[config.mk]
export PLATFORM = ihp-sg13g2
export DESIGN_NAME = dish_washer_plant_sensor_flat
export DESIGN_NICKNAME = d
export VERILOG_FILES = /design/src/rtl/dish_washer_plant_sensor_if.sv /design/src/rtl/dish_washer_plant_sensor.sv /design/src/flat_wrapper.sv
export SDC_FILE = /design/constraint.sdc
export NUM_CORES = 1
export LEC_CHECK = 0
export BUFFER_PORTS_ARGS = -buffer_cell sg13g2_buf_2
export CAP_MARGIN = 20
export CORE_UTILIZATION = 54
export DETAILED_ROUTE_END_ITERATION = 6
export HOLD_SLACK_MARGIN = 0.06
export PLACE_DENSITY = 0.77
export SLEW_MARGIN = 20
export SYNTH_ARGS = -nofsm -noshare
export SYNTH_HDL_FRONTEND = slang
export SYNTH_SLANG_ARGS = --single-unit
[constraint.sdc]
create_clock -name Clock -period 1.2 [get_ports Clock]
set_input_delay 0.12 -clock Clock [delete_from_list [all_inputs] [get_ports Clock]]
set_output_delay 0.12 -clock Clock [all_outputs]
set_load 0.02 [all_outputs]
[src/rtl/dish_washer_plant_sensor_if.sv]
// Controller <-> plant bundle for the dish-washer plant responder.
// The controller (master) drives valve/door/done commands; the plant
// (slave) answers with sensor levels, timer handshakes and the fault flag.
interface dish_washer_plant_sensor_if #(
  parameter int LEVEL_W = 8
) ();

  // controller commands
  logic               Fill_valve_on;
  logic               Fill_valve_second_on;
  logic               Drained_valve_on;
  logic               Door_Lock;
  logic               Done;

  // plant responses
  logic               Filled;
  logic               Drained;
  logic               Detergent_Added;
  logic               Washing_Timeout;
  logic               Store_Timeout;
  logic [LEVEL_W-1:0] Water_Level;
  logic               Fault;

  modport master (
    output Fill_valve_on,
    output Fill_valve_second_on,
    output Drained_valve_on,
    output Door_Lock,
    output Done,
    input  Filled,
    input  Drained,
    input  Detergent_Added,
    input  Washing_Timeout,
    input  Store_Timeout,
    input  Water_Level,
    input  Fault
  );

  modport slave (
    input  Fill_valve_on,
    input  Fill_valve_second_on,
    input  Drained_valve_on,
    input  Door_Lock,
    input  Done,
    output Filled,
    output Drained,
    output Detergent_Added,
    output Washing_Timeout,
    output Store_Timeout,
    output Water_Level,
    output Fault
  );

endinterface

[src/rtl/dish_washer_plant_sensor.sv]
// Plant-side responder for the dish-washer sequencing controller.
// Models tank level, detergent dispenser, wash timer and store/dry timer,
// and raises a sticky fault when the controller misuses the plant.
// Every handshake output is a decode of a register, so outputs never
// depend combinationally on the controller's commands.
module dish_washer_plant_sensor #(
  parameter int LEVEL_W      = 8,
  parameter int LEVEL_FULL   = 16,
  parameter int CNT_W        = 16,
  parameter int DET_CYCLES   = 4,
  parameter int WASH_CYCLES  = 32,
  parameter int STORE_CYCLES = 16
) (
  input logic                         Clock,
  input logic                         Reset,
  dish_washer_plant_sensor_if.slave   bus
);

  localparam logic [LEVEL_W-1:0] LEVEL_FULL_V = LEVEL_W'(LEVEL_FULL);
  localparam logic [LEVEL_W-1:0] LEVEL_ZERO   = {LEVEL_W{1'b0}};
  localparam logic [LEVEL_W-1:0] LEVEL_ONE    = LEVEL_W'(1);
  localparam logic [CNT_W-1:0]   CNT_ZERO     = {CNT_W{1'b0}};
  localparam logic [CNT_W-1:0]   CNT_ONE      = CNT_W'(1);
  localparam logic [CNT_W-1:0]   DET_V        = CNT_W'(DET_CYCLES);
  localparam logic [CNT_W-1:0]   WASH_V       = CNT_W'(WASH_CYCLES);
  localparam logic [CNT_W-1:0]   STORE_V      = CNT_W'(STORE_CYCLES);

  localparam logic [1:0] D_IDLE     = 2'd0;
  localparam logic [1:0] D_DISPENSE = 2'd1;
  localparam logic [1:0] D_DONE     = 2'd2;

  logic [LEVEL_W-1:0] level_r;
  logic [LEVEL_W-1:0] level_next_s;
  logic [1:0]         det_state_r;
  logic [1:0]         det_state_next_s;
  logic [CNT_W-1:0]   det_cnt_r;
  logic [CNT_W-1:0]   det_cnt_next_s;
  logic [CNT_W-1:0]   wash_cnt_r;
  logic [CNT_W-1:0]   store_cnt_r;
  logic               fault_r;

  logic clr_s;
  logic both_valves_s;
  logic filled_s;
  logic drained_s;
  logic wash_timeout_s;
  logic store_timeout_s;
  logic store_step_s;

  // Done or an unlocked door means no cycle is running: timers and FSM clear.
  assign clr_s         = bus.Done | ~bus.Door_Lock;
  assign both_valves_s = bus.Fill_valve_on & bus.Drained_valve_on;

  assign filled_s        = (level_r == LEVEL_FULL_V);
  assign drained_s       = (level_r == LEVEL_ZERO);
  assign wash_timeout_s  = (wash_cnt_r == WASH_V);
  assign store_timeout_s = (store_cnt_r == STORE_V);

  // Store timer only advances while the tank sits empty, drain still open,
  // after the wash has finished.
  assign store_step_s = drained_s & bus.Drained_valve_on & wash_timeout_s;

  // Saturating tank level: fill counts up to full, drain counts down to empty,
  // conflicting valves freeze the level.
  always_comb begin
    level_next_s = level_r;
    if (both_valves_s) begin
      level_next_s = level_r;
    end else if (bus.Fill_valve_on) begin
      if (level_r < LEVEL_FULL_V) begin
        level_next_s = level_r + LEVEL_ONE;
      end else begin
        level_next_s = level_r;
      end
    end else if (bus.Drained_valve_on) begin
      if (level_r != LEVEL_ZERO) begin
        level_next_s = level_r - LEVEL_ONE;
      end else begin
        level_next_s = level_r;
      end
    end else begin
      level_next_s = level_r;
    end
  end

  // Tank level register; deliberately untouched by the clear condition.
  always_ff @(posedge Clock or negedge Reset) begin
    if (!Reset) begin
      level_r <= LEVEL_ZERO;
    end else begin
      level_r <= level_next_s;
    end
  end

  // Detergent dispenser next-state: starts once the tank is full and the
  // fill valve has closed, dispenses for DET_CYCLES cycles, then latches done.
  always_comb begin
    det_state_next_s = det_state_r;
    det_cnt_next_s   = det_cnt_r;
    if (clr_s) begin
      det_state_next_s = D_IDLE;
      det_cnt_next_s   = CNT_ZERO;
    end else begin
      case (det_state_r)
        D_IDLE: begin
          if (bus.Door_Lock && filled_s && !bus.Fill_valve_on) begin
            det_state_next_s = D_DISPENSE;
            det_cnt_next_s   = DET_V;
          end else begin
            det_state_next_s = D_IDLE;
            det_cnt_next_s   = CNT_ZERO;
          end
        end
        D_DISPENSE: begin
          // Fill valve reopening here does not abort the dispense.
          if (det_cnt_r <= CNT_ONE) begin
            det_state_next_s = D_DONE;
            det_cnt_next_s   = CNT_ZERO;
          end else begin
            det_state_next_s = D_DISPENSE;
            det_cnt_next_s   = det_cnt_r - CNT_ONE;
          end
        end
        D_DONE: begin
          det_state_next_s = D_DONE;
          det_cnt_next_s   = CNT_ZERO;
        end
        default: begin
          det_state_next_s = D_IDLE;
          det_cnt_next_s   = CNT_ZERO;
        end
      endcase
    end
  end

  // Detergent FSM state and dispense down-counter.
  always_ff @(posedge Clock or negedge Reset) begin
    if (!Reset) begin
      det_state_r <= D_IDLE;
      det_cnt_r   <= CNT_ZERO;
    end else begin
      det_state_r <= det_state_next_s;
      det_cnt_r   <= det_cnt_next_s;
    end
  end

  // Wash timer: accumulates (possibly non-contiguous) wash-valve cycles,
  // saturating at WASH_CYCLES; clear wins over increment.
  always_ff @(posedge Clock or negedge Reset) begin
    if (!Reset) begin
      wash_cnt_r <= CNT_ZERO;
    end else if (clr_s) begin
      wash_cnt_r <= CNT_ZERO;
    end else if (bus.Fill_valve_second_on && !wash_timeout_s) begin
      wash_cnt_r <= wash_cnt_r + CNT_ONE;
    end else begin
      wash_cnt_r <= wash_cnt_r;
    end
  end

  // Store timer: counts qualifying drained cycles after the wash, saturating.
  always_ff @(posedge Clock or negedge Reset) begin
    if (!Reset) begin
      store_cnt_r <= CNT_ZERO;
    end else if (clr_s) begin
      store_cnt_r <= CNT_ZERO;
    end else if (store_step_s && !store_timeout_s) begin
      store_cnt_r <= store_cnt_r + CNT_ONE;
    end else begin
      store_cnt_r <= store_cnt_r;
    end
  end

  // Sticky misuse flag: conflicting valves, or door unlocked with water in
  // the tank. Only the hard reset clears it.
  always_ff @(posedge Clock or negedge Reset) begin
    if (!Reset) begin
      fault_r <= 1'b0;
    end else if (both_valves_s || (!bus.Door_Lock && (level_r != LEVEL_ZERO))) begin
      fault_r <= 1'b1;
    end else begin
      fault_r <= fault_r;
    end
  end

  assign bus.Water_Level     = level_r;
  assign bus.Filled          = filled_s;
  assign bus.Drained         = drained_s;
  assign bus.Detergent_Added = (det_state_r == D_DONE);
  assign bus.Washing_Timeout = wash_timeout_s;
  assign bus.Store_Timeout   = store_timeout_s;
  assign bus.Fault           = fault_r;

endmodule

[src/flat_wrapper.sv]
// flat-port wrapper written by rule: the top's interface ports become plain ports
module dish_washer_plant_sensor_flat 
#(
  parameter int LEVEL_W      = 8,
  parameter int LEVEL_FULL   = 16,
  parameter int CNT_W        = 16,
  parameter int DET_CYCLES   = 4,
  parameter int WASH_CYCLES  = 32,
  parameter int STORE_CYCLES = 16
)
  (Clock, Reset, bus_Fill_valve_on, bus_Fill_valve_second_on, bus_Drained_valve_on, bus_Door_Lock, bus_Done, bus_Filled, bus_Drained, bus_Detergent_Added, bus_Washing_Timeout, bus_Store_Timeout, bus_Water_Level, bus_Fault);
  dish_washer_plant_sensor_if #(.LEVEL_W(LEVEL_W)) bus_i ();
  input logic Clock;
  input logic Reset;
  input wire logic [$bits(bus_i.Fill_valve_on)-1:0] bus_Fill_valve_on;
  input wire logic [$bits(bus_i.Fill_valve_second_on)-1:0] bus_Fill_valve_second_on;
  input wire logic [$bits(bus_i.Drained_valve_on)-1:0] bus_Drained_valve_on;
  input wire logic [$bits(bus_i.Door_Lock)-1:0] bus_Door_Lock;
  input wire logic [$bits(bus_i.Done)-1:0] bus_Done;
  output wire logic [$bits(bus_i.Filled)-1:0] bus_Filled;
  output wire logic [$bits(bus_i.Drained)-1:0] bus_Drained;
  output wire logic [$bits(bus_i.Detergent_Added)-1:0] bus_Detergent_Added;
  output wire logic [$bits(bus_i.Washing_Timeout)-1:0] bus_Washing_Timeout;
  output wire logic [$bits(bus_i.Store_Timeout)-1:0] bus_Store_Timeout;
  output wire logic [$bits(bus_i.Water_Level)-1:0] bus_Water_Level;
  output wire logic [$bits(bus_i.Fault)-1:0] bus_Fault;
  assign bus_i.Fill_valve_on = bus_Fill_valve_on;
  assign bus_i.Fill_valve_second_on = bus_Fill_valve_second_on;
  assign bus_i.Drained_valve_on = bus_Drained_valve_on;
  assign bus_i.Door_Lock = bus_Door_Lock;
  assign bus_i.Done = bus_Done;
  assign bus_Filled = bus_i.Filled;
  assign bus_Drained = bus_i.Drained;
  assign bus_Detergent_Added = bus_i.Detergent_Added;
  assign bus_Washing_Timeout = bus_i.Washing_Timeout;
  assign bus_Store_Timeout = bus_i.Store_Timeout;
  assign bus_Water_Level = bus_i.Water_Level;
  assign bus_Fault = bus_i.Fault;
  dish_washer_plant_sensor #(.LEVEL_W(LEVEL_W), .LEVEL_FULL(LEVEL_FULL), .CNT_W(CNT_W), .DET_CYCLES(DET_CYCLES), .WASH_CYCLES(WASH_CYCLES), .STORE_CYCLES(STORE_CYCLES)) u_core (.Clock(Clock), .Reset(Reset), .bus(bus_i));
endmodule
== After elaboration in Yosys (flattened, before gate mapping) ==
Index checks and enable logic that the tools add are counted.

* Magnitude comparators: 2
* $add $sub $neg: 5
* Multiplexer cells: 16
* Bitwise logic cells: 6
* Reduce and logical (&&, ||, !) cells: 18
* Equal/unequal tests: 6

{| class="wikitable"
|+ Operator list
! operator !! count
|-
| $mux 16 || 6
|-
| $add 16x1->16 const B || 2
|-
| $mux 8 || 4
|-
| $pmux 16 s2 || 1
|-
| $eq 16x5->1 const B || 1
|-
| $eq 16x6->1 const B || 1
|-
| $le 16x1->1 const B || 1
|-
| $sub 16x1->16 const B || 1
|-
| $add 8x1->8 const B || 1
|-
| $eq 8x5->1 const B || 1
|-
| $logic_not 8->1 || 1
|-
| $lt 8x5->1 const B || 1
|-
| $reduce_bool 2->1 || 4
|-
| $reduce_bool 8->1 || 1
|-
| $sub 8x1->8 const B || 1
|-
| $pmux 2 s3 || 1
|-
| $logic_and 1x1->1 || 5
|-
| $logic_not 1->1 || 4
|-
| $mux 2 || 2
|-
| $reduce_and 4->1 || 1
|-
| $and 1x1->1 || 3
|-
| $mux 3 || 1
|-
| $eq 2x1->1 const B || 1
|-
| $eq 2x2->1 const B || 1
|-
| 6 further kinds || 7
|}

* Word-level logic and storage cells: 59
* Output and inout bits: 14
* Register bits: 59
* Input port bits: 7

== Longest topological paths before layout ==
Gate-level depths: netlist of run 1.

* Depth after elaboration: 6
* Depth in mapped cells: 8
* Depth with buffers taken out: 6

== Least setup slack after synthesis of run 1 ==
Ideal clock, no wire load.

* Kind: reg-to-reg
* Start: register u_core.level_r[4], in the netlist u_core.bus.Water_Level[4]
* End: register u_core.store_cnt_r[5]
* Buffers on the path: 1
* Clock period less this slack: 1.512 ns
* Data required time: 1.082 ns
* Setup time: 0.118 ns
* Path slack: -0.312 ns
* Cell stages (with the launch flop): 8
* Arrival time: 1.394 ns
* Cell sequence: dfrbpq_1 > buf_8 > or4_1 > nor2_2 > nand2_2 > nor4_2 > nand3_1 > mux2_1

* Cells in the longest elaborated chain, start to end: 5

{| class="wikitable"
|+ Ends and longest elaborated chain
! item !! RTL line !! RTL
|-
| start, declared || dish_washer_plant_sensor.sv:32 || <nowiki>logic [LEVEL_W-1:0] level_r;</nowiki>
|-
| start signal, assigned || dish_washer_plant_sensor.sv:91 || <nowiki>level_r <= level_next_s;</nowiki>
|-
| $logic_not 8->1 || dish_washer_plant_sensor.sv:55 || <nowiki>assign drained_s = (level_r == LEVEL_ZERO);</nowiki>
|-
| net bus_Drained || flat_wrapper.sv:21 || <nowiki>output wire logic [$bits(bus_i.Drained)-1:0] bus_Drained;</nowiki>
|-
| $and 1x1->1 (2 in a row) || dish_washer_plant_sensor.sv:61 || <nowiki>assign store_step_s = drained_s & bus.Drained_valve_on & wash_timeout_s;</nowiki>
|-
| $logic_and 1x1->1 || dish_washer_plant_sensor.sv:167 || <nowiki>end else if (store_step_s && !store_timeout_s) begin</nowiki>
|-
| $reduce_bool 2->1 (no line) || -- ||
|-
| end signal, assigned || dish_washer_plant_sensor.sv:168 || <nowiki>store_cnt_r <= store_cnt_r + CNT_ONE;</nowiki>
|-
| end signal, assigned || dish_washer_plant_sensor.sv:170 || <nowiki>store_cnt_r <= store_cnt_r;</nowiki>
|-
| end, declared || dish_washer_plant_sensor.sv:39 || <nowiki>logic [CNT_W-1:0] store_cnt_r;</nowiki>
|}

The timed path passes the listed nets, and every way through them passes these cells.
A chain may end at the register's enable or synchronous reset.

== Worst setup path after layout of run 1 ==
* Start: register u_core.wash_cnt_r[0]
* End: register u_core.store_cnt_r[5]

* Cells in the longest elaborated chain, start to end: 4

{| class="wikitable"
|+ Ends and longest elaborated chain
! item !! RTL line !! RTL
|-
| start, declared || dish_washer_plant_sensor.sv:38 || <nowiki>logic [CNT_W-1:0] wash_cnt_r;</nowiki>
|-
| start signal, assigned || dish_washer_plant_sensor.sv:155 || <nowiki>wash_cnt_r <= wash_cnt_r + CNT_ONE;</nowiki>
|-
| start signal, assigned || dish_washer_plant_sensor.sv:157 || <nowiki>wash_cnt_r <= wash_cnt_r;</nowiki>
|-
| $eq 16x6->1 || dish_washer_plant_sensor.sv:56 || <nowiki>assign wash_timeout_s = (wash_cnt_r == WASH_V);</nowiki>
|-
| $and 1x1->1 || dish_washer_plant_sensor.sv:61 ||
|-
| $logic_and 1x1->1 || dish_washer_plant_sensor.sv:167 ||
|-
| $reduce_bool 2->1 (no line) || -- ||
|}

Every way passes these cells.

==> results.md, run 1 <==
Die:
- The design received a total of 0 well taps at floorplan.
- The die outline area is 0.0184 sq mm.
- The floorplan step set the die width to 136 um.
- The row count is 26.
- The area of the core is 0.00981 sq mm.
- The starting density of the core is 55.6%.
- 21 I/O pins were placed.
- The floorplan step set the die height to 136 um.

Min path:
- The class of the worst hold path is in2reg.

Routing:
- The detail-routed net length per standard cell is 22.0 um.
- The number of search-and-repair iterations in the first detailed-routing pass is 4.
- Across all layers, the routed design uses 2676 vias.
- In the routed design, unresolved DRC markers number 0.
- In this run, the number of DRC markers left after iteration 0 of detailed routing was 159.
- In the routed layout, each cell is associated on average with a via count of 5.80.
- Summed over all layers, the routed wires come to 10.2 mm.
- The remaining antenna violation count after routing is 0.

Flow run:
- The number of max-cap violations is 0.

Clocking:
- The cell at the root of the clock tree is sg13g2_buf_4.
- The clock tree from TritonCTS is done.
- The later-pin clock latency in the skew report is 0.33 ns.
- The clock net in this run drives a total of 59 sinks.
- Counting the buffers created by CTS gives 17.
- The H-tree was split into 4 levels.
- No sink is reached through more buffers than the 2 on the longest clock path.
- The clock-pin slew on the worst setup and hold paths is 0.03 ns.

Final layout:
- The top cell types in the final layout, fill and taps aside, are sg13g2_buf_1, sg13g2_nor2_1, sg13g2_dfrbpq_1, sg13g2_buf_2, sg13g2_xnor2_1.
- Once layout is complete, the cells apart from fillers number 461.
- The number of fill cells in the layout is 431.
- The footprint of the flip-flops and latches is 0.00292 sq mm.
- Cells with a size suffix above 1 make up 24.3% of the layout.
- The area growth from synthesis to layout is 32.6%.
- Leaving out fill and tap cells, the most frequent cell in the layout is sg13g2_buf_1.
- The footprint of the multi-input gates is 0.00259 sq mm.
- The net count reported at finish is 455.
- At the end of the flow the core is filled with cells to 73.7%.
- The repair_antennas step left the layout with diodes totalling 0.

Critical path:
- Walking the worst path, the cells encountered are nor4_2 -> nand4_1 -> buf_1 -> nor4_2 -> buf_1 -> nand3_1 -> mux2_1.
- The nature of the critical path endpoint is a register.
- The setup check on the worst reg-to-reg path leaves a slack of -0.13 ns.
- The largest stage delay on the critical path is 0.19 ns.
- STA puts the critical path data arrival time at 1.54 ns.
- The kind of critical path is reg2reg.
- The slowest stage of the critical path is the sg13g2_dfrbpq_2 cell.
- In this run the worst path has a maximum fanout of 3.
- The element type at the critical path start is a register.
- The required time of the worst setup path is 1.41 ns.

Pwr:
- The total power is 5.21 mW.
- For this design the total switching power over the nets is 1.01 mW.
- The ratio of total power to cell area is 721 mW/mm^2.
- The share of total power in the clock network is 33.0%.
- The net switching share of the total power is 19.3%.
- The relative contribution of combinational cells to total power is 12.1%.
- VDD sags by at most 7.52 mV.
- The internal portion of the total power is 4.21 mW.
- Registers are responsible for 55.0% of the overall power.
- The leakage power is 210 nW.

Logic synthesis:
- When the netlist entered floorplanning its net count stood at 325.
- The number of library cell types mapped by synthesis is 27.
- The dominant cell type by area after synthesis is sg13g2_dfrbpq_1.
- The sequential cell area fraction in the yosys report is 53.0%.
- For this run, the number of Yosys warnings is 1.
- Ranked by total cell area, the synthesized netlist is headed by sg13g2_dfrbpq_1, sg13g2_xnor2_1, sg13g2_nor2_1.
- Counting every instance in the synthesized netlist gives 318.
- Synthesis inferred 59 register bits.
- Dividing the synthesized area by the synthesized cell count gives 17.2 sq um.
- Summed over its instances, the top area cell type makes up 53.0% of the synthesized netlist area.
- In this run the cell area of the synthesized design comes to 0.00545 sq mm.

Placement:
- After detailed placement, the design holds a cell count of 402.
- The routability congestion estimate is 0.455.
- Input and output buffers added on the ports amount to 20.
- The HPWL after detailed placement is 6.92 mm.

Global route:
- Entering global routing, the biggest net connects 17 pins.
- The global-route wire length before repair is 16.1 mm.
- The global routing usage summed across all routing layers is 7.96%.
- The via count of the first global-routing pass was 2652.
- The number of antenna violations at the first check in global routing came to 0.
- The remaining global-route overflow is 0.

STA:
- The total negative slack is -1.44 ns.
- In this run the tightest slew margin relative to its limit is 90.8%.
- Dividing the final minimum period by the clock period gives 111%.
- The clock period minus final worst setup slack is 1.33 ns.
- The final critical-path setup slack is -0.128 ns.
- Setup repair after global routing could not meet its margin everywhere.
- Static timing analysis puts the maximum clock frequency at 753 MHz.
- The final number of max-transition violations came to 0.
- The total count of hold-check failures in the final report is 0.
- The number of max-fanout violations in the final report is 1.
- Setup violations remaining at the end of the flow were counted as 29.
- For the pin with the worst max-slew slack, the measured transition is 0.230 ns.
- The setup clock skew after layout is 0.00436 ns.

Status:
- The checks that failed: fanout limit, setup timing.
- The run finished, with violations left.
==> metal layers <==
| metal | track usage [%] | wire, um |
|---|---|---|
| Metal2 | 22.0 | 5750 |
| Metal3 | 10.9 | 3890 |
| Metal5 | 0 | 0 |
| Metal4 | 0.283 | 518 |
==> metrics by stage <==
stage	area (sq um)	hold WS, ns	setup slack, ns
2_1_floorplan	5530	0.203	-0.275
3_3_place_gp	6170	0.263	-0.151
3_5_place_dp	6170	0.269	-0.220
4_1_cts	7010	0.0867	-0.0988
5_1_grt	7230	0.107	-0.237
6_report	7230	0.111	-0.128
==> synthesized netlist by cell type, drive strengths merged <==
library cell and count:
nor2b 7, nor4 21, nand3 21, o21ai 13
inv 13, and4 5, dfrbpq 59, and3 4
xor2 13, nand4 5, nand2 17, mux2 2
and2 7, or4 4, or2 2, or3 3
a21o 4, buf 14, nor3 14, xnor2 26
nand2b 6, nor2 46, a21oi 12
==> critical path, delay by kind of cell (launching register included) <==
kind | cells | cell delay, ns
muxes | 1 | 0.16
buffers and inverters | 2 | 0.23
DFF | 1 | 0.19
and+or+nand+nor | 4 | 0.63
==> cell type report <==
class	instances	area share [%]
Sequential cell	59	40.3
Inverter	13	1.03
Clock inverter	5	0.376
Clock buffer	27	6.42
Timing Repair Buffer	125	16.0
Multi-Input combinational cell	232	35.9
==> kinds of logic (layout without fill, tap and decap cells) <==
family,Yosys count,count (layout),share of synthesized area [%]
simple gates,162,162,27.4
flops,59,59,53.0
xor+xnor,39,39,10.4
compound gates,29,29,5.09
buf+inv,27,170,3.46
mux,2,2,0.665
==> path summary, 6_finish.rpt <==
| kind | startpoint | to | cells after the start |
|---|---|---|---|
| worst max register to register | u_core.wash_cnt_r[0] | u_core.store_cnt_r[5] | 7 |
| min in group asynchronous | Reset | u_core.wash_cnt_r[10] | 2 |
| worst max-delay path | u_core.wash_cnt_r[0] | u_core.store_cnt_r[5] | 7 |
| max in group asynchronous | Reset | u_core.store_cnt_r[15] | 3 |
| worst min-delay path | bus_Drained_valve_on | u_core.store_cnt_r[14] | 5 |
| worst min register to register | u_core.det_cnt_r[15] | u_core.det_cnt_r[15] | 2 |
==> power groups by stage <==
stage          Sequential, mW  Clock (mW)  Combinational, mW
2_1_floorplan            3.02           0              0.213
3_3_place_gp             2.89           0              0.557
3_5_place_dp             2.89           0              0.566
4_1_cts                  2.86        1.74              0.622
5_1_grt                  2.87        1.84              0.695
6_report                 2.87        1.72              0.629
==> timing repair <==
item | 4_1_cts | 5_1_grt
setup endpoints to repair | 30 | 46
pin swaps | 20 | 20
hold buffers | 5 | 0
setup buffers | 15 | 11
hold endpoints to repair | 5 | 0
gates resized for setup | 27 | 32
==> sequential cells by signal, indices dropped and copies added (netlist names) <==
register                cells
u_core.det_state_r          2
u_core.det_cnt_r           16
u_core.store_cnt_r         16
u_core.bus.Water_Level      8
u_core.wash_cnt_r          16
u_core.bus.Fault            1
Power figures use the tool's default switching activity.
==> inputs of run 2 (changes only) <==
Settings changed: ABC_AREA from default to 1.
==> run 2 against run 1 <==
Net effect: flip-flop and latch count is the same; die area grew 3.0%; count of clock-buffer cells in the layout shrank 1; the run still ends with fanout limit, setup timing unresolved; routed wire length grew 14%; largest cell class unchanged; synthesized area grew 4.0%; cell count grew 24%; critical endpoint is now u_core.store_cnt_r[7].
==> results.md, run 2 <==
Critical path:
- The required time of the worst setup path is 1.40 ns (was 1.41 ns).
- The buffering stage count on the worst path with inverters included is 4 (was 2).
- The worst path arrival time is 1.55 ns (was 1.54 ns).
- The kind of critical path is reg2reg (unchanged).
- The largest delay contributor family on the critical path is simple AND/OR/NAND/NOR gates (unchanged).
- The nature of the critical path endpoint is a register (unchanged).
- The largest stage delay on the critical path is 0.20 ns (was 0.19 ns).
- The element type at the critical path start is a register (unchanged).
- The biggest fanout along the worst timing path is 2 (was 3).
- Cells along the critical path: inv_2 -> nand3_1 -> nor2_2 -> nand2_2 -> nor2_2 -> buf_1 -> inv_2 -> nor3_2 -> inv_2 -> nor3_2 -> nor2_2 -> nor3_2 (was nor4_2 -> nand4_1 -> buf_1 -> nor4_2 -> buf_1 -> nand3_1 -> mux2_1).
- The critical path's slowest cell is sg13g2_dfrbpq_2 (unchanged).

Routing:
- The number of search-and-repair iterations in the first detailed-routing pass was 4 (unchanged).
- The remaining antenna violation count after routing was 0 (unchanged).
- The initial detailed-routing violation count was 236 (was 159).
- The number of vias per cell is 5.65 (was 5.80).
- The routed length on Metal2 was 6.49 mm (was 5.75 mm).
- The highest layer used for signal routing is Metal4 (unchanged).
- The total number of vias is 3225 (was 2676).
- The total wire length is 11.5 mm (was 10.2 mm).
- The wire length on Metal4 was 806 um (was 518 um).
- The Metal3 routed wirelength is 4.24 mm (was 3.89 mm).
- The number of remaining DRC errors is 0 (unchanged).
- The detail-routed net length per standard cell was 20.2 um (was 22.0 um).

Final layout:
- The net count reported at finish came to 566 (was 455).
- The post-route cell area is 0.00790 sq mm (was 0.00723 sq mm).
- Regs by FF count: u_core.det_cnt_r: 16 flops, u_core.store_cnt_r: 16 flops, u_core.wash_cnt_r: 16 flops (unchanged).
- The synthesis-to-finish area growth came to 39.2% (was 32.6%).
- The most common cell after layout, fill and taps aside is sg13g2_buf_1 (unchanged).
- The number of fill cells in the layout is 409 (was 431).
- Leading cell types in the layout, fill and taps excluded: sg13g2_buf_1, sg13g2_inv_1, sg13g2_dfrbpq_1, sg13g2_nand2_1, sg13g2_buf_2 (was sg13g2_buf_1, sg13g2_nor2_1, sg13g2_dfrbpq_1, sg13g2_buf_2, sg13g2_xnor2_1).
- The ratio of cells with drive above 1 in the final layout is 31.0% (was 24.3%).
- The count of inserted antenna diode cells was 0 (unchanged).
- The non-filler instance count after layout was 571 (was 461).

Clocking:
- The maximum clock path buffer count is 2 (unchanged).
- The clock tree from TritonCTS is done (unchanged).
- The number of sinks handled by clock tree synthesis is 59 (unchanged).
- The cell at the root of the clock tree is sg13g2_buf_4 (unchanged).
- The clock-pin slew on the worst setup and hold paths came to 0.03 ns (about the same).
- The CTS buffer count is 17 (unchanged).
- The total number of H-tree levels is 4 (unchanged).
- The later-pin clock latency in the skew report is 0.33 ns (about the same).

STA:
- The setup clock skew after layout came to 0.00761 ns (was 0.00436 ns).
- The final critical-path setup slack is -0.155 ns (was -0.128 ns).
- The final setup violation count is 28 (was 29).
- The fraction of the cycle the final worst path needs is 113% (was 111%).
- The peak clock frequency supported by timing is 738 MHz (was 753 MHz).
- Setup repair after global routing missed its margin: yes (unchanged).
- The worst hold slack across all endpoints is 0.0577 ns (was 0.111 ns).
- The final number of max-transition violations came to 0 (unchanged).
- The total count of hold-check failures in the final report was 0 (unchanged).
- The tightest slew margin relative to the limit is 90.8% (about the same).
- The clock period minus final worst setup slack is 1.36 ns (was 1.33 ns).
- The number of max-fanout violations in the final report is 1 (unchanged).
- The pin slew with the least headroom to its limit was 0.231 ns (was 0.230 ns).

Logic synthesis:
- The synthesized area was 0.00567 sq mm (was 0.00545 sq mm).
- The total of flip-flops plus latches after synthesis is 59 (unchanged).
- The sequential cell area fraction in the yosys report came to 51.0% (was 53.0%).
- The dominant cell type by area after synthesis is sg13g2_dfrbpq_1 (unchanged).
- The top flip-flop cell by instance count after synthesis was sg13g2_dfrbpq_1 (unchanged).
- The share of the synthesized area in the top cell type is 51.0% (was 53.0%).
- The fraction of the mapped netlist area in compound gates is 8.35% (was 5.09%).
- Largest cells by area after synthesis: sg13g2_dfrbpq_1, sg13g2_nand2_1, sg13g2_nor2_1 (was sg13g2_dfrbpq_1, sg13g2_xnor2_1, sg13g2_nor2_1).
- The number of standard cells after synthesis is 392 (was 318).
- The largest family of logic cells by synthesized area was simple AND/OR/NAND/NOR gates (unchanged).
- List of most frequent post-synthesis cells: sg13g2_dfrbpq_1, sg13g2_nand2_1, sg13g2_inv_1 (was sg13g2_dfrbpq_1, sg13g2_nor2_1, sg13g2_xnor2_1).
- The xor and xnor area share after synthesis came to 2.82% (was 10.4%).
- The share of synthesized area spent on multiplexers is 0% (was 0.665%).
- The share of synthesized cell area in and, or, nand and nor gates is 31.5% (was 27.4%).
- The net count of the mapped netlist is 399 (was 325).
- The warning count from the yosys run was 1 (unchanged).
- The average size of a mapped cell was 14.5 sq um (was 17.2 sq um).
- The number of library cell types mapped by synthesis is 28 (was 27).

Status:
- Status: complete, but fails checks (unchanged).
- Violated checks: fanout limit, setup timing (unchanged).

Pwr:
- The leakage power is 191 nW (was 210 nW).
- The ratio of total power to cell area came to 707 mW/mm^2 (was 721 mW/mm^2).
- The worst IR drop on VDD came to 13.9 mV (was 7.52 mV).
- The total power is 5.58 mW (was 5.21 mW).

Global route:
- The global-route wire length before repair came to 18.0 mm (was 16.1 mm).
- The pin count of the biggest net entering global routing is 17 (unchanged).
- The global routing usage summed across all routing layers is 8.15% (was 7.96%).
- The remaining global-route overflow was 0 (unchanged).
- The number of antenna violations at the first check in global routing is 0 (unchanged).
- The via count of the first global-routing pass came to 3121 (was 2652).

Die:
- The starting density of the core was 56.7% (was 55.6%).
- The width of the chip is 137 um (was 136 um).
- The die height is 137 um (was 136 um).
- The area of the core is 0.0100 sq mm (was 0.00981 sq mm).
- The die outline area was 0.0189 sq mm (was 0.0184 sq mm).
- The number of tap cells inserted is 0 (unchanged).
- The I/O pin count is 21 (unchanged).
- The row count is 26 (unchanged).

Flow run:
- The number of max-cap violations is 0 (unchanged).

Min path:
- The class of the worst hold path is in2reg (unchanged).

Placement:
- The routability congestion estimate is 0.470 (was 0.455).
- The number of port buffers came to 20 (unchanged).
- The HPWL after detailed placement is 7.51 mm (was 6.92 mm).
- The post-detailed-placement cell area is 0.00671 sq mm (was 0.00617 sq mm).
- The count of placed standard cells including taps came to 515 (was 402).
==> run 2: what timing repair did <==
item,in CTS,in global routing
pin swaps,25,24
gates cloned,0,0
endpoints found under the hold margin,5,0
endpoints found under the setup margin,30,46
setup buffers,20,14
hold buffers,3,0
gates resized for setup,56,46
==> run 2: cell type report <==
| type | instances | area (sq um) | area share [%] |
|---|---|---|---|
| clock buffers | 26 | 457 | 5.79 |
| repair buffers | 155 | 1340 | 17.0 |
| clock inverters | 5 | 27.2 | 0.345 |
| inverters | 55 | 339 | 4.30 |
| flip-flops and latches | 59 | 2920 | 37.0 |
| multi-input cells | 271 | 2810 | 35.6 |
==> run 2: where the power goes <==
part           internal [mW]  switching (mW)  total [mW]
sequential              2.85          0.0696        2.92
clock                   1.10           0.599        1.70
combinational          0.403           0.562       0.965
==> run 2: routing by layer <==
metal   up-vias  track usage [%]
Metal5        -                0
Metal4        0            0.195
Metal3      119             11.5
Metal2     1428             22.3
Metal1     1678                -
==> run 2: final timing paths <==
kind / from / endpoint / slack [ns] / depth (start not counted)
worst max-delay path: u_core.bus.Water_Level[5] / u_core.store_cnt_r[7] / -0.16 / 12
worst min-delay path: bus_Door_Lock / u_core.bus.Fault / 0.06 / 4
worst max register to register: u_core.bus.Water_Level[5] / u_core.store_cnt_r[7] / -0.16 / 12
worst min register to register: u_core.det_cnt_r[15] / u_core.det_cnt_r[15] / 0.29 / 1
max in group asynchronous: Reset / u_core.bus.Fault / 0.45 / 4
min in group asynchronous: Reset / u_core.det_cnt_r[10] / 0.39 / 2
==> run 2: cell families after synthesis <==
logic type / after synthesis
compound gates: 51
simple gates: 209
xor+xnor: 11
flops: 59
buf+inv: 62
==> run 2: metrics by stage <==
| step | TNS, ns | setup WS (ns) | utilization, % |
|---|---|---|---|
| 2_1_floorplan | -0.513 | -0.0999 | - |
| 3_3_place_gp | -0.886 | -0.102 | 67.1 |
| 3_5_place_dp | -2.14 | -0.157 | 67.1 |
| 4_1_cts | -1.36 | -0.0952 | 76.4 |
| 5_1_grt | -6.38 | -0.321 | 79.0 |
| 6_report | -2.43 | -0.155 | 79.0 |
==> run 2: worst register-to-register path, stage by stage, from the launching register on <==
cell             delay [ns]
sg13g2_dfrbpq_2        0.20
sg13g2_inv_2           0.03
sg13g2_nand3_1         0.14
sg13g2_nor2_2          0.11
sg13g2_nand2_2         0.07
sg13g2_nor2_2          0.09
sg13g2_buf_1           0.10
sg13g2_inv_2           0.03
sg13g2_nor3_2          0.12
sg13g2_inv_2           0.07
sg13g2_nor3_2          0.12
sg13g2_nor2_2          0.06
sg13g2_nor3_2          0.09
==> inputs of run 3 (changes only) <==
Settings changed: BUFFER_PORTS_ARGS -buffer_cell sg13g2_buf_2 to default, CORE_UTILIZATION 54 to 56, DONT_BUFFER_PORTS from default to 1, PLACE_DENSITY 0.77 to 0.76.
==> run 3 against run 2 <==
Net effect: the run still ends with fanout limit, setup timing unresolved; critical path depth shrank 2; via count grew 1.2%; cell count shrank 1.8%; non-clock buffer count shrank 11; clock power grew 2%; design area grew 0.30%; clock skew grew 0.0028 ns; count of clock-buffer cells in the layout grew 1; total power shrank 0.34%; combinational power shrank 6.8%; register-to-register slack lost 0.11 ns; first-iteration DRC count grew 19%; critical path type unchanged; largest cell class unchanged; largest power group unchanged.
==> results.md, run 3 (synthesis results as in run 2) <==
Status:
- Status: complete, but fails checks (unchanged).
- Violated checks: fanout limit, setup timing (unchanged).

Final layout:
- The most common cell after layout, fill and taps aside is sg13g2_buf_1 (unchanged).
- The non-filler instance count after layout is 561 (was 571).
- The net count reported at finish is 555 (was 566).
- Leading cell types in the layout, fill and taps excluded: sg13g2_buf_1, sg13g2_inv_1, sg13g2_dfrbpq_1, sg13g2_nand2_1, sg13g2_nor2_1 (was sg13g2_buf_1, sg13g2_inv_1, sg13g2_dfrbpq_1, sg13g2_nand2_1, sg13g2_buf_2).
- The final core area utilization is 80.3% (was 79.0%).
- The post-route cell area is 0.00792 sq mm (was 0.00790 sq mm).
- The count of inserted antenna diode cells is 0 (unchanged).
- The synthesis-to-finish area growth is 39.6% (was 39.2%).
- The ratio of cells with drive above 1 in the final layout is 30.8% (was 31.0%).
- Regs by FF count: u_core.det_cnt_r: 16 flops, u_core.store_cnt_r: 16 flops, u_core.wash_cnt_r: 16 flops (unchanged).

Critical path:
- The worst setup slack for register-to-register paths is -0.26 ns (was -0.16 ns).
- The biggest fanout along the worst timing path is 3 (was 2).
- The nature of the critical path endpoint is a register (unchanged).
- The kind of critical path is reg2reg (unchanged).
- The required time of the worst setup path was 1.40 ns (about the same).
- The element type at the critical path start is a register (unchanged).
- The worst path arrival time came to 1.67 ns (was 1.55 ns).
- The logic depth of the worst register-to-register path was 10 (was 12).
- The capture point of the worst reg-to-reg path is u_core.store_cnt_r[13] (was u_core.store_cnt_r[7]).
- The start of the worst register-to-register path is u_core.store_cnt_r[0] (was u_core.bus.Water_Level[5]).

Placement:
- The post-detailed-placement cell area came to 0.00644 sq mm (was 0.00671 sq mm).
- The count of placed standard cells including taps is 483 (was 515).
- The HPWL after detailed placement is 6.95 mm (was 7.51 mm).
- The routability congestion estimate is 0.488 (was 0.470).
- The number of port buffers is 0 (was 20).

STA:
- The final setup violation count is 31 (was 28).
- The fraction of the cycle the final worst path needs is 122% (was 113%).
- The final number of max-transition violations is 0 (unchanged).
- The number of max-fanout violations in the final report is 2 (was 1).
- The tightest slew margin relative to the limit is 89.7% (was 90.8%).
- The pin slew with the least headroom to its limit is 0.258 ns (was 0.231 ns).
- Setup repair after global routing missed its margin: yes (unchanged).
- The total count of hold-check failures in the final report is 0 (unchanged).
- The setup clock skew after layout is 0.0104 ns (was 0.00761 ns).
- The clock period minus final worst setup slack is 1.46 ns (was 1.36 ns).
- The peak clock frequency supported by timing was 684 MHz (was 738 MHz).
- The final critical-path setup slack is -0.262 ns (was -0.155 ns).

Die:
- The I/O pin count is 21 (unchanged).
- The starting density of the core was 57.5% (was 56.7%).
- The die height is 136 um (was 137 um).
- The number of tap cells inserted is 0 (unchanged).
- The row count is 26 (unchanged).
- The area of the core is 0.00986 sq mm (was 0.0100 sq mm).
- The die outline area is 0.0184 sq mm (was 0.0189 sq mm).
- The width of the chip is 136 um (was 137 um).

Clocking:
- The maximum clock path buffer count is 2 (unchanged).
- The number of sinks handled by clock tree synthesis is 59 (unchanged).
- The CTS buffer count came to 17 (unchanged).
- The total number of H-tree levels came to 4 (unchanged).
- The cell at the root of the clock tree is sg13g2_buf_4 (unchanged).
- The clock-pin slew on the worst setup and hold paths is 0.03 ns (about the same).
- The later-pin clock latency in the skew report is 0.34 ns (was 0.33 ns).
- The clock tree from TritonCTS is done (unchanged).

Global route:
- The pin count of the biggest net entering global routing is 60 (was 17).
- The remaining global-route overflow was 0 (unchanged).
- The number of antenna violations at the first check in global routing is 0 (unchanged).
- The via count of the first global-routing pass is 3154 (was 3121).
- The global routing usage summed across all routing layers is 8.85% (was 8.15%).
- The global-route wire length before repair is 18.4 mm (was 18.0 mm).

Routing:
- The remaining antenna violation count after routing is 0 (unchanged).
- The number of search-and-repair iterations in the first detailed-routing pass was 4 (unchanged).
- The total wire length was 12.1 mm (was 11.5 mm).
- The total number of vias is 3265 (was 3225).
- The initial detailed-routing violation count was 281 (was 236).
- The number of vias per cell is 5.82 (was 5.65).
- The number of remaining DRC errors is 0 (unchanged).
- The detail-routed net length per standard cell is 21.5 um (was 20.2 um).

Min path:
- The number of cells traversed by the worst hold path was 4 (unchanged).
- The origin of the worst min-delay path is bus_Fill_valve_on (was bus_Door_Lock).
- The end of the worst hold path is u_core.bus.Water_Level[3] (was u_core.bus.Fault).
- The class of the worst hold path was in2reg (unchanged).

Flow run:
- The number of max-cap violations is 0 (unchanged).

Pwr:
- The leakage power is 187 nW (was 191 nW).
- The worst IR drop on VDD is 9.63 mV (was 13.9 mV).
- The ratio of total power to cell area was 702 mW/mm^2 (was 707 mW/mm^2).
run 3: cell count changes in the layout (fill, tap and decap cells not counted), sizes merged:
cell	before	now
buf	178	164
dlygate4sd2	0	1
dlygate4sd3	3	6
run 3: layout make-up:
type                    instances  area (sq um)
clock inverters                 5          27.2
inverters                      55           343
multi-input cells             271          2830
repair buffers                144          1330
flip-flops and latches         59          2930
clock buffers                  27           464
fillers                       369          1940
run 3: metal layers:
| metal | vias up | routed length (um) | track usage, % |
|---|---|---|---|
| Metal2 | 1486 | 7030 | 24.5 |
| Metal5 | - | 0 | 0 |
| Metal1 | 1654 | - | - |
| Metal3 | 125 | 4290 | 12.1 |
| Metal4 | 0 | 727 | 0.281 |
run 3: worst max-delay path, stage by stage (launching register included):
cell,delay (ns)
sg13g2_dfrbpq_2,0.20
sg13g2_nand2_2,0.07
sg13g2_nor2_2,0.09
sg13g2_nand3_1,0.16
sg13g2_nor3_2,0.14
sg13g2_nand4_1,0.21
sg13g2_buf_1,0.12
sg13g2_buf_1,0.09
sg13g2_a21oi_2,0.07
sg13g2_nand3b_1,0.12
sg13g2_o21ai_1,0.06
run 3: worst max path at each step:
stage	start	to	slack (ns)	cells after the start
after floorplan	u_core.det_cnt_r[2]	u_core.det_cnt_r[14]	-0.1	10
after global placement	u_core.store_cnt_r[1]	u_core.store_cnt_r[13]	-0.12	8
after detailed placement	u_core.wash_cnt_r[5]	u_core.wash_cnt_r[15]	-0.20	14
after CTS	u_core.store_cnt_r[0]	bus_Store_Timeout	-0.14	6
after global routing	u_core.wash_cnt_r[4]	u_core.wash_cnt_r[15]	-0.35	12
final	u_core.store_cnt_r[0]	u_core.store_cnt_r[13]	-0.26	10
run 3: per-stage QoR:
step	setup TNS, ns	hold slack (ns)	power [mW]	setup slack [ns]
after floorplan	-0.513	0.217	3.42	-0.0999
after global placement	-1.24	0.240	3.62	-0.118
after detailed placement	-2.60	0.244	3.64	-0.197
after CTS	-1.54	-0.103	5.40	-0.140
after global routing	-7.71	0.0845	5.78	-0.350
final	-3.63	0.0813	5.56	-0.262
run 3: what timing repair did:
action | 4_1_cts | 5_1_grt
hold endpoints to repair | 69 | 60
setup buffers | 40 | 18
setup endpoints to repair | 33 | 54
gates resized for setup | 54 | 74
hold buffers | 6 | 3
pin swaps | 35 | 40
run 3: power breakdown:
part | internal [mW] | total, mW | switching [mW]
sequential | 2.85 | 2.93 | 0.0732
combinational | 0.386 | 0.899 | 0.513
clock | 1.11 | 1.74 | 0.628
total | 4.35 | 5.56 | 1.21
